<file path="config.mk">
export PLATFORM = asap7
export DESIGN_NAME = seq_multiply
export DESIGN_NICKNAME = d
export VERILOG_FILES = /design/src/rtl/seq_multiply.sv
export SDC_FILE = /design/constraint.sdc
export NUM_CORES = 1
export LEC_CHECK = 0
export ABC_CLOCK_PERIOD_IN_PS = 747
export BUFFER_PORTS_ARGS = -buffer_cell BUFx2_ASAP7_75t_R
export CAP_MARGIN = 10
export CORE_AREA = 1.5 1.5 18.7 18.9
export CORNER = TC
export DETAILED_ROUTE_END_ITERATION = 8
export DIE_AREA = 0 0 20.2 20.4
export PLACE_DENSITY = 0.69
export SLEW_MARGIN = 15
export SYNTH_ARGS = -nofsm -noshare
export SYNTH_HDL_FRONTEND = slang
export SYNTH_SLANG_ARGS = --single-unit
export TNS_END_PERCENT = 10
</file>
<file path="constraint.sdc">
# times in ps, capacitances in fF
create_clock -name clk -period 747 [get_ports clk]
set_clock_uncertainty 15 [all_clocks]
set_input_delay 112.05 -clock clk [delete_from_list [all_inputs] [get_ports clk]]
set_output_delay 112.05 -clock clk [all_outputs]
set_load 5 [all_outputs]
</file>
<file path="src/rtl/seq_multiply.sv">
// seq_multiply: iterative shift-add signed/unsigned multiplier with valid/ready handshake.
// Presents the extended product on acc_term only in the cycle it is consumed.
module seq_multiply #(
    parameter int MAC_MIN_WIDTH = 8,
    parameter int MAC_MUL_WIDTH = 2 * MAC_MIN_WIDTH,
    parameter int MAC_ACC_WIDTH = 4 * MAC_MIN_WIDTH
) (
    input  logic                     clk,
    input  logic                     rst,
    input  logic                     in_valid,
    output logic                     in_ready,
    input  logic [MAC_MUL_WIDTH-1:0] a,
    input  logic [MAC_MUL_WIDTH-1:0] b,
    input  logic                     is_signed,
    output logic                     out_valid,
    input  logic                     out_ready,
    output logic [MAC_ACC_WIDTH-1:0] product,
    output logic [MAC_ACC_WIDTH-1:0] acc_term
);
    localparam int W  = MAC_MUL_WIDTH;
    localparam int CW = $clog2(W);
    typedef enum logic [1:0] {IDLE, BUSY, DONE} state_t;
    state_t                   r_state, w_next;
    logic [CW-1:0]            r_cnt;
    logic [W-1:0]             r_mcand, r_hi, r_lo;
    logic                     r_neg, r_signed;
    logic [MAC_ACC_WIDTH-1:0] r_product;
    logic                     w_accept;
    logic [W:0]               w_sum;
    logic [2*W-1:0]           w_mag, w_res;

    always_ff @(posedge clk or negedge rst)
        if (!rst) r_state <= IDLE;
        else      r_state <= w_next;

    always_comb begin
        w_next = (r_state == IDLE) ? (in_valid ? BUSY : IDLE) :
                 (r_state == BUSY) ? (r_cnt == '0 ? DONE : BUSY) :
                 (r_state == DONE) ? (out_ready ? (in_valid ? BUSY : IDLE) : DONE) : IDLE;
    end

    always_comb begin
        in_ready  = (r_state == IDLE) || (r_state == DONE && out_ready);
        out_valid = (r_state == DONE);
        product   = r_product;
        acc_term  = (out_valid && out_ready) ? r_product : '0;
    end

    assign w_accept = in_valid && in_ready;
    // Right-shifting accumulator: the multiplier drains out of r_lo as product bits fill in.
    assign w_sum    = {1'b0, r_hi} + (r_lo[0] ? {1'b0, r_mcand} : '0);
    assign w_mag    = {w_sum, r_lo[W-1:1]};
    assign w_res    = r_neg ? -w_mag : w_mag;

    always_ff @(posedge clk or negedge rst)
        if (!rst) begin
            r_cnt     <= '0;
            r_mcand   <= '0;
            r_hi      <= '0;
            r_lo      <= '0;
            r_neg     <= 1'b0;
            r_signed  <= 1'b0;
            r_product <= '0;
        end else if (w_accept) begin
            r_cnt    <= CW'(W - 1);
            r_mcand  <= (is_signed && a[W-1]) ? -a : a;
            r_lo     <= (is_signed && b[W-1]) ? -b : b;
            r_hi     <= '0;
            r_neg    <= is_signed && (a[W-1] ^ b[W-1]);
            r_signed <= is_signed;
        end else if (r_state == BUSY) begin
            r_hi  <= w_sum[W:1];
            r_lo  <= {w_sum[0], r_lo[W-1:1]};
            r_cnt <= (r_cnt == '0) ? '0 : r_cnt - 1'b1;
            if (r_cnt == '0)
                r_product <= r_signed ? MAC_ACC_WIDTH'($signed(w_res)) : MAC_ACC_WIDTH'(w_res);
        end
endmodule

</file>
# Yosys cells after proc, flatten, opt, wreduce, memory -nomap -nowiden
# Index checks and enable logic that the tools add are counted.
# classes
eq_ne	2
muxes	18
n_reduce_logical	10
bitwise	2
n_addsub	5
# ops
op	count
$mux W16	7
$mux W32	2
$neg A16 Y16	2
$neg A32 Y32	1
$add A16 B16 Y17	1
$mux W4	3
$mux W2	5
$logic_and A1 B1 Y1	5
$logic_not A4 Y1	1
$sub A4 B1 Y4 const B	1
$reduce_and A3 Y1	1
$eq A2 B1 Y1 const B	1
$eq A2 B2 Y1 const B	1
$logic_not A2 Y1	1
$reduce_bool A2 Y1	1
$logic_or A1 B1 Y1	1
$mux W1	1
$not A1 Y1	1
$xor A1 B1 Y1	1
# totals
wordCells	44
input_bits	37
out_inout_bits	66
reg_bits	87

# Longest topological paths before layout
# Gate-level depths: netlist of run 1.
# depth
ltp_word	6
mapped_depth	17
mapped_depth_nobuf	12

# Worst setup path after synthesis of run 1
# Ideal clock, no wire load.
# synth_timing
path_kind	register to register
start	register r_lo[0]
end	register r_product[31] (netlist: product[31])
setup_slack_ps	95.6
synth_period_minus_slack_ps	651.4
n_path_buf	6
setup_ps	28.2
arrival_ps	608.2
path_stages_with_launch	18
t_required_ps	703.8
path_cell_list	DFFASRHQNx1 > BUFx6f > BUFx12f > BUFx3 > BUFx2 > BUFx2 > NOR2x1 > FAx1 > XNOR2x2 > XOR2x2 > OR5x1 > AO211x2 > AO21x1 > OR5x1 > BUFx2 > OR5x1 > AND4x1 > AOI211x1
# synth_via
elab_chain_cells	4
# synth_rtl
element	line_no	text
start: declaration	25	logic [W-1:0] r_mcand, r_hi, r_lo;
start signal: assignment	67	r_lo <= (is_signed && b[W-1]) ? -b : b;
start signal: assignment	73	r_lo <= {w_sum[0], r_lo[W-1:1]};
$mux W16 (*)	51	assign w_sum = {1'b0, r_hi} + (r_lo[0] ? {1'b0, r_mcand} : '0);
$add A16 B16 Y17 (*)	51	
$neg A32 Y32	53	assign w_res = r_neg ? -w_mag : w_mag;
$mux W32 (*)	53	
end signal: assignment	76	r_product <= r_signed ? MAC_ACC_WIDTH'($signed(w_res)) : MAC_ACC_WIDTH'(w_res);
end: declaration	27	logic [MAC_ACC_WIDTH-1:0] r_product;
# Every way passes the cells marked *; elsewhere a longest branch is shown, timed or not.
# A chain may end at the register's enable or synchronous reset.

# Final worst setup path of run 1
# Ends and elaborated chain as after synthesis.

==> results.ini, run 1 <==
[grt]
grt-busiest-layer = M2
grt_pass1_wl_um = 3840
grt_max_degree = 63
grtUsagem4 = 0.0152
grt_usage = 0.0707
grt-ovfl-total = 0
first_global_vias = 7361
use_m2 = 0.185
m3_usage = 0.128

[floorplan]
die_x_um = 20.2
fp.dieH_um = 20.4
die-area_um2 = 412
start_util = 0.382
floorplan.rows = 64
core_um2 = 297
ios = 103

[route]
drcViolationCount = 0
antenna_left = 0
dr.pass1.iters = 4
routedWlPerCell_um = 2.14
vias = 8490
viasPerCell = 7.45
totalWireLength_um = 2440
drtIter0Drc = 218

[logic_synthesis]
ys_seq_area_frac = 0.291
synth_cells = 872
synth_ff_type = DFFASRHQNx1
async_flop_share = 1.00
yosys_warnings = 1
postSynthAreaPerCell_um2 = 0.130
synth_area_um2 = 113
synth_cell_type_count = 43
ys_seq_elements = 87

[setup_path]
worstSetupEndpointType = flip-flop
critPathKind = flip-flop to flip-flop
crit_required_ps = 778
cp-start-kind = flip-flop
crit_arrival_ps = 630
cp_max_fo = 62

[placement]
port_buffers = 102
post-place-ws_ps = 155
post-dp-hpwl_um = 1860
dp_cells = 1121
gp_congestion = 0.581

[power_and_ir_drop]
p_comb_frac = 0.673
intPower_mw = 0.761
p_clk_frac = 0.071
powerDensity_nw_per_um2 = 11200
irDropWorstVdd_uv = 2390
power_mw = 1.40
seqPwrFrac = 0.256
p_leak_nw = 85.6
p_sw_frac = 0.458
p_sw_mw = 0.643

[clock_network]
ctsHoldBuffers = 0
cts_resized = 0
path_clk_slew_ps = 32
numCtsBuffers = 9
clkSinkCount = 87
cts-root-buf = BUFx4
clk_path_buf_depth = 2
cts_setup_buffers = 0
htree_levels = 3
cts_tree = built
insertion_delay_ps = 69

[timing]
drv_slew = 0
setup_slack_ps = 147
post-route-period-util = 0.803
finalHoldViolations = 0
fin_setup_tns_ps = 0
rsz0062_at_grt = false
period_needed_ps = 600
fmax_mhz = 1670
tightest_slew_ps = 233
slew_headroom = 0.273
report.final.setup_viol = 0

[min_path]
hold_class = primary input to async pin

[run_status]
outcome = finished, final reports clean

[finish]
nets = 1044
areaGrowthSynthToFinish_pct = 10.9
drive_gt1_frac = 0.350
fin_cells = 1139
num_antenna_cells = 0

[job]
cap_violations = 0

logic make-up after synthesis:
family                   Yosys count  synth area share
flip-flops                        87             0.291
other                              1          0.000386
buffers and inverters            145            0.0796
adder cells (fa/ha/maj)            3           0.00412
AND/OR/NAND/NOR                  318             0.264
XOR/XNOR                          78             0.111
AO/OA/AOI/OAI                    240             0.250
cells in the final DEF (no fill, tap or decap), types with 9 or more instances in the layout:
master       netlist  layout
XNOR2x2           46      46
NOR2x1            32      32
TIEHIx1            1      87
OR5x1             15      15
DFFASRHQNx1       87      87
AO32x1             9       9
OAI21x1           18      18
AND3x1            72      72
BUFx4              0       9
AOI21x1           14      14
OR2x2             17      17
INVx1             73      73
OA211x2           20      20
OA21x2            55      55
NAND2x1           52      52
XOR2x2            30      30
OR3x1             49      49
BUFx2             58     102
AND2x2            35      35
AO21x1            74      74
OR4x1             15      15
per-layer routing:
metal  part of all wire  wire, µm
M7                    0         0
M6                    0         0
M5                0.027        67
M4                 0.11       263
M3                 0.43      1060
M2                 0.43      1050
power by group through the flow:
stage	sequential, mW	combinational (mW)	clock (mW)
4_1_cts	0.359	0.944	0.101
5_1_grt	0.367	0.988	0.105
3_3_place_gp	0.363	0.935	0
2_1_floorplan	0.290	0.925	0
3_5_place_dp	0.363	0.943	0
6_report	0.359	0.946	0.0998
sequential cells by signal, indices dropped and copies added, names as in the netlist:
name,count
product,32
r_cnt,4
r_hi,16
r_lo,16
r_mcand,16
r_neg,1
r_state,2
cell usage after synthesis, types with 9 or more instances:
| cell type | instances | area share |
|---|---|---|
| DFFASRHQNx1 | 87 | 0.29 |
| AO21x1 | 74 | 0.057 |
| INVx1 | 73 | 0.028 |
| AND3x1 | 72 | 0.056 |
| BUFx2 | 58 | 0.037 |
| OA21x2 | 55 | 0.050 |
| NAND2x1 | 52 | 0.040 |
| OR3x1 | 49 | 0.038 |
| XNOR2x2 | 46 | 0.065 |
| AND2x2 | 35 | 0.027 |
| NOR2x1 | 32 | 0.025 |
| XOR2x2 | 30 | 0.042 |
| OA211x2 | 20 | 0.021 |
| OAI21x1 | 18 | 0.019 |
| OR2x2 | 17 | 0.013 |
| OR4x1 | 15 | 0.014 |
| OR5x1 | 15 | 0.015 |
| AOI21x1 | 14 | 0.014 |
| AO32x1 | 9 | 0.0093 |
cell type report:
cell class	count	area [µm²]
Sequential cell	87	33.0
Multi-Input combinational cell	639	71.3
Clock buffer	13	1.74
Tie cell	87	3.81
Clock inverter	3	0.539
Tap cell	128	3.73
Inverter	74	3.25
Fill cell	1514	171
Timing Repair Buffer	108	8.34
worst paths after layout:
kind | startpoint | endpoint | slack (ps) | cells after the start
max | r_lo[0]$_DFFE_PN0P_ | product[31]$_DFFE_PN0P_ | 147 | 10
min | rst | r_lo[7]$_DFFE_PN0P_ | 31 | 1
max reg2reg | r_lo[0]$_DFFE_PN0P_ | product[31]$_DFFE_PN0P_ | 147 | 10
min reg2reg | r_cnt[3]$_DFFE_PN0P_ | r_cnt[3]$_DFFE_PN0P_ | 46 | 1
max in group asynchronous | rst | r_hi[11]$_DFFE_PN0P_ | 581 | 2
min in group clk | r_cnt[3]$_DFFE_PN0P_ | r_cnt[3]$_DFFE_PN0P_ | 46 | 1
through the flow:
stage                util  hold slack (ps)  instance area (µm²)
floorplan               -             45.3                  117
global placement    0.414             46.7                  123
detailed placement  0.414             47.1                  123
CTS                 0.422             46.1                  125
global route        0.424             28.6                  126
finish              0.424             31.1                  126
critical path, cell delays in order, from the launching register on:
cell         delay (ps)
DFFASRHQNx1          96
BUFx3                92
INVx2                54
AND5x1               44
OA33x2               39
OR3x1                42
AO21x1               26
OR5x1                67
OR5x1                58
AND4x1               23
AOI211x1             15
(Power assumes the default switching activity.)
==> run 2, diff against run 1 <==
--- a/config.mk
+++ b/config.mk
@@ -5,7 +5,7 @@
 export SDC_FILE = /design/constraint.sdc
 export NUM_CORES = 1
 export LEC_CHECK = 0
-export ABC_CLOCK_PERIOD_IN_PS = 747
+export ABC_CLOCK_PERIOD_IN_PS = 610
 export BUFFER_PORTS_ARGS = -buffer_cell BUFx2_ASAP7_75t_R
 export CAP_MARGIN = 10
 export CORE_AREA = 1.5 1.5 18.7 18.9
==> constraint.sdc (replaced) <==
# times in ps, capacitances in fF
create_clock -name clk -period 610 [get_ports clk]
set_clock_uncertainty 15 [all_clocks]
set_input_delay 91.5 -clock clk [delete_from_list [all_inputs] [get_ports clk]]
set_output_delay 91.5 -clock clk [all_outputs]
set_load 5 [all_outputs]
==> results.ini, run 2 (same netlist as run 1, synthesis figures left out) <==
[run_status]
outcome = finished, final reports clean

[route]
drcViolationCount = 0
drtIter0Drc = 233
m4_length_um = 231
viasPerCell = 7.52
routedWlPerCell_um = 2.15
totalWireLength_um = 2450
vias = 8583
dr.pass1.iters = 4
antenna_left = 0
wl_m2_um = 1100
route.m3.wl_um = 1060

[placement]
port_buffers = 102
post-dp-hpwl_um = 1870
post-place-ws_ps = 51.0
gp_congestion = 0.570

[clock_network]
path_clk_slew_ps = 26
cts_setup_buffers = 0
cts_tree = built
numCtsBuffers = 9
ctsHoldBuffers = 0
htree_levels = 3
clk_path_buf_depth = 2
clkSinkCount = 87
cts_resized = 0
cts-root-buf = BUFx4
insertion_delay_ps = 68

[setup_path]
crit_arrival_ps = 597
rr_worst_depth = 12
crit_required_ps = 640
worstSetupEndpointType = flip-flop
cp_max_fo = 6
cp-start-kind = flip-flop
critPathKind = flip-flop to flip-flop

[timing]
period_needed_ps = 566
setup_slack_ps = 43.8
drv_slew = 0
fin_setup_tns_ps = 0
report.final.setup_viol = 0
fmax_mhz = 1770
slew_headroom = 0.298
finalHoldViolations = 0
rsz0062_at_grt = false
tightest_slew_ps = 224
post-route-period-util = 0.928

[grt]
m3_usage = 0.127
grt-ovfl-total = 0
grt_usage = 0.0706
grt_pass1_wl_um = 3810
grt_max_degree = 63
use_m2 = 0.186
grt-busiest-layer = M2
grtUsagem4 = 0.0139
first_global_vias = 7337

[floorplan]
ios = 103
start_util = 0.382
floorplan.rows = 64
core_um2 = 297
die_x_um = 20.2
die-area_um2 = 412
fp.dieH_um = 20.4

[finish]
fillers = 1509
areaGrowthSynthToFinish_pct = 10.3
layout_commonest_cell = BUFx2
drive_gt1_frac = 0.351
largest_register_ffs = 32
nets = 1047
num_antenna_cells = 0
fin_util = 0.421
mostFrequentLayoutCells = 104 x BUFx2, 87 x DFFASRHQNx1, 87 x TIEHIx1, 74 x AO21x1, 73 x INVx1

[power_and_ir_drop]
irDropWorstVdd_uv = 2770
powerDensity_nw_per_um2 = 13700
p_leak_nw = 84.8

[job]
cap_violations = 0

[min_path]
hold_class = primary input to async pin

==> run 2: worst paths after layout <==
check | startpoint | endpoint | slack [ps]
max in group asynchronous | rst | r_hi[10]$_DFFE_PN0P_ | 440
min in group clk | a[0] | r_mcand[0]$_DFFE_PN0P_ | 36
worst min register to register | r_cnt[3]$_DFFE_PN0P_ | r_cnt[3]$_DFFE_PN0P_ | 47
worst max-delay path | r_hi[0]$_DFFE_PN0P_ | product[31]$_DFFE_PN0P_ | 44
worst max register to register | r_hi[0]$_DFFE_PN0P_ | product[31]$_DFFE_PN0P_ | 44
worst min-delay path | rst | r_cnt[0]$_DFFE_PN0P_ | 24
==> run 2: per-stage QoR <==
step	hold slack (ps)	area (µm²)	total power [mW]	std cells
floorplan	45.3	117	1.50	958
global placement	47.3	123	1.60	1126
detailed placement	47.9	123	1.61	1126
CTS	25.6	125	1.71	1141
global route	24.6	125	1.78	1141
finish	23.9	125	1.71	1141
==> run 2: cell type report <==
| type | count | area [µm²] | share of cell area |
|---|---|---|---|
| Multi-Input combinational cell | 639 | 71.3 | 0.570 |
| Sequential cell | 87 | 33.0 | 0.264 |
| Timing Repair Buffer | 111 | 8.34 | 0.0667 |
| Tie cell | 87 | 3.81 | 0.0304 |
| Tap cell | 128 | 3.73 | 0.0299 |
| Inverter | 74 | 3.25 | 0.0260 |
| Clock buffer | 13 | 1.44 | 0.0115 |
| Clock inverter | 2 | 0.175 | 0.00140 |
==> run 2: routing by layer <==
| metal | vias up | part of all wire |
|---|---|---|
| M7 | - | 0 |
| M6 | 0 | 0 |
| M5 | 0 | 0.025 |
| M4 | 62 | 0.094 |
| M3 | 515 | 0.43 |
| M2 | 4752 | 0.45 |
| M1 | 3254 | - |
==> run 2: critical path, stage by stage, from the launching register on <==
cell	delay [ps]
DFFASRHQNx1	74
OR3x1	28
INVx1	15
FAx1	54
XNOR2x2	53
XOR2x2	30
OR5x1	56
AO211x2	32
AO21x1	23
OR5x1	68
OR5x1	56
AND4x1	24
AOI211x1	15
==> run 2: power breakdown <==
group          internal, mW  switching (mW)  leakage, nW  total, mW
clock network        0.0438          0.0584         1.96      0.102
registers             0.297           0.133         15.4      0.430
logic                 0.583           0.594         67.4       1.18
==> run 3, diff against run 2 <==
--- a/config.mk
+++ b/config.mk
@@ -5,14 +5,15 @@
 export SDC_FILE = /design/constraint.sdc
 export NUM_CORES = 1
 export LEC_CHECK = 0
+export ABC_AREA = 1
 export ABC_CLOCK_PERIOD_IN_PS = 610
 export BUFFER_PORTS_ARGS = -buffer_cell BUFx2_ASAP7_75t_R
 export CAP_MARGIN = 10
-export CORE_AREA = 1.5 1.5 18.7 18.9
+export CORE_AREA = 1.5 1.5 17.9 18.1
 export CORNER = TC
 export DETAILED_ROUTE_END_ITERATION = 8
-export DIE_AREA = 0 0 20.2 20.4
-export PLACE_DENSITY = 0.69
+export DIE_AREA = 0 0 19.4 19.6
+export PLACE_DENSITY = 0.7
 export SLEW_MARGIN = 15
 export SYNTH_ARGS = -nofsm -noshare
 export SYNTH_HDL_FRONTEND = slang
==> results.ini, run 3 <==
[setup_path]
worstSetupEndpointType = flip-flop
timing.critical_path.buf_inv = 1
slowest_stage = DFFASRHQNx1
critPathKind = flip-flop to flip-flop
critPathMaxStageDelay_ps = 77
cp_cell_sequence = BUFx3, NOR2x1, XOR2x2, NOR2x1, NAND2x1, OAI21x1, XOR2x2, NOR2x1, NAND3x2, NAND2x1, XOR2x2, AO21x2
cp-start-kind = flip-flop
crit_required_ps = 645
crit_arrival_ps = 551
crit_family = simple AND/OR/NAND/NOR gates
cp_max_fo = 25

[min_path]
hold_class = primary input to flip-flop

[logic_synthesis]
yosysMostFrequentCell = INVx1
synth_ff_type = DFFASRHQNx1
yosys_warnings = 1
synth_cell_type_count = 36
synthTopCellsByArea = DFFASRHQNx1 32%, XOR2x2 10%, NOR2x1 9.5%
yosys.area.top_type = DFFASRHQNx1
yosysTopAreaCellShare = 0.318
ys_seq_elements = 87
yosys-top-cells-count = 139 x INVx1, 113 x NOR2x1, 87 x DFFASRHQNx1
synth_area_um2 = 104
postSynthAreaPerCell_um2 = 0.126
ys_seq_area_frac = 0.318
synth_cells = 821
async_flop_share = 1.00

[timing]
fmax_mhz = 1940
post-route-period-util = 0.847
finalHoldViolations = 0
fin_setup_tns_ps = 0
period_needed_ps = 516
rsz0062_at_grt = false
drv_slew = 0
fin_hold_ws_ps = 32.1
slew_headroom = 0.286
tightest_slew_ps = 228
report.final.setup_viol = 0

[grt]
first_global_vias = 6596
grt_usage = 0.0657
grt-ovfl-total = 0
grt_max_degree = 56
grt_pass1_wl_um = 3360

[floorplan]
fp.dieH_um = 19.6
die_x_um = 19.4
start_util = 0.384
ios = 103
floorplan.rows = 61
die-area_um2 = 380
core_um2 = 269

[clock_network]
htree_levels = 3
ctsHoldBuffers = 0
insertion_delay_ps = 66
cts_resized = 0
clk_path_buf_depth = 2
cts-root-buf = BUFx4
cts_setup_buffers = 0
numCtsBuffers = 9
cts_tree = built
clkSinkCount = 87
path_clk_slew_ps = 26

[power_and_ir_drop]
irDropWorstVdd_uv = 4020
power_mw = 1.41
powerDensity_nw_per_um2 = 12000
p_leak_nw = 79.4

[run_status]
outcome = finished, final reports clean

[finish]
fillers = 1421
largest_register_ffs = 32
num_antenna_cells = 0
mostFrequentLayoutCells = 139 x INVx1, 113 x NOR2x1, 103 x BUFx2, 87 x DFFASRHQNx1, 87 x TIEHIx1
nets = 1034
drive_gt1_frac = 0.264
fin_cells = 1122
fin_area_um2 = 118
areaGrowthSynthToFinish_pct = 13.7
layout_commonest_cell = INVx1

[placement]
dp_cells = 1107
gp_congestion = 0.561
port_buffers = 102
post-dp-hpwl_um = 1680
place_area_um2 = 116

[route]
drtIter0Drc = 144
drcViolationCount = 0
routedWlPerCell_um = 1.84
antenna_left = 0
vias = 7275
totalWireLength_um = 2060
viasPerCell = 6.48
dr.pass1.iters = 4

[job]
cap_violations = 0

[run 3: per-stage QoR]
stage	util	setup WS, ps
CTS	0.437	97.6
floorplan	-	119
global route	0.437	78.0
finish	0.437	93.5
global placement	0.431	107
detailed placement	0.431	100
[run 3: per-layer routing]
metal / global-route usage / vias to the layer above / wire length, µm
M7: 0 / - / 0
M6: 0 / 0 / 0
M5: 0.0148 / 0 / 57
M4: 0.0183 / 41 / 198
M3: 0.114 / 375 / 879
M2: 0.176 / 3975 / 923
M1: - / 2884 / -
[run 3: cells by family (layout without fill, tap and decap cells)]
group,Yosys count,count (layout),share of synthesized area
AND/OR/NAND/NOR,276,276,0.257
AO/OA/AOI/OAI,208,208,0.213
buffers and inverters,168,261,0.0850
flip-flops,87,87,0.318
XOR/XNOR,80,80,0.124
adder cells (fa/ha/maj),1,1,0.00197
other,1,87,0.000422
[run 3: worst paths after layout]
check | from | end | slack, ps | cells past startpoint
max | r_lo[0]$_DFFE_PN0P_ | product[27]$_DFFE_PN0P_ | 94 | 12
min | in_valid | r_state[0]$_DFF_PN0_ | 32 | 2
max reg2reg | r_lo[0]$_DFFE_PN0P_ | product[27]$_DFFE_PN0P_ | 94 | 12
min reg2reg | r_lo[7]$_DFFE_PN0P_ | r_lo[7]$_DFFE_PN0P_ | 51 | 1
max in group asynchronous | rst | r_mcand[13]$_DFFE_PN0P_ | 383 | 2
min in group asynchronous | rst | product[8]$_DFFE_PN0P_ | 39 | 1
[run 3: power breakdown]
| part | internal (mW) | switching (mW) | total [mW] |
|---|---|---|---|
| registers | 0.280 | 0.0911 | 0.371 |
| logic | 0.413 | 0.527 | 0.940 |
| clock network | 0.0474 | 0.0557 | 0.103 |
| total | 0.740 | 0.674 | 1.41 |
[run 3: layout make-up]
cell class	count	area, µm²	area share
tie cells	87	3.81	0.0323
multi-input cells	565	61.8	0.524
clock inverters	2	0.160	0.00136
flip-flops and latches	87	33.0	0.280
well taps	122	3.56	0.0302
clock buffers	13	1.55	0.0131
inverters	139	6.08	0.0516
repair buffers	107	7.93	0.0673
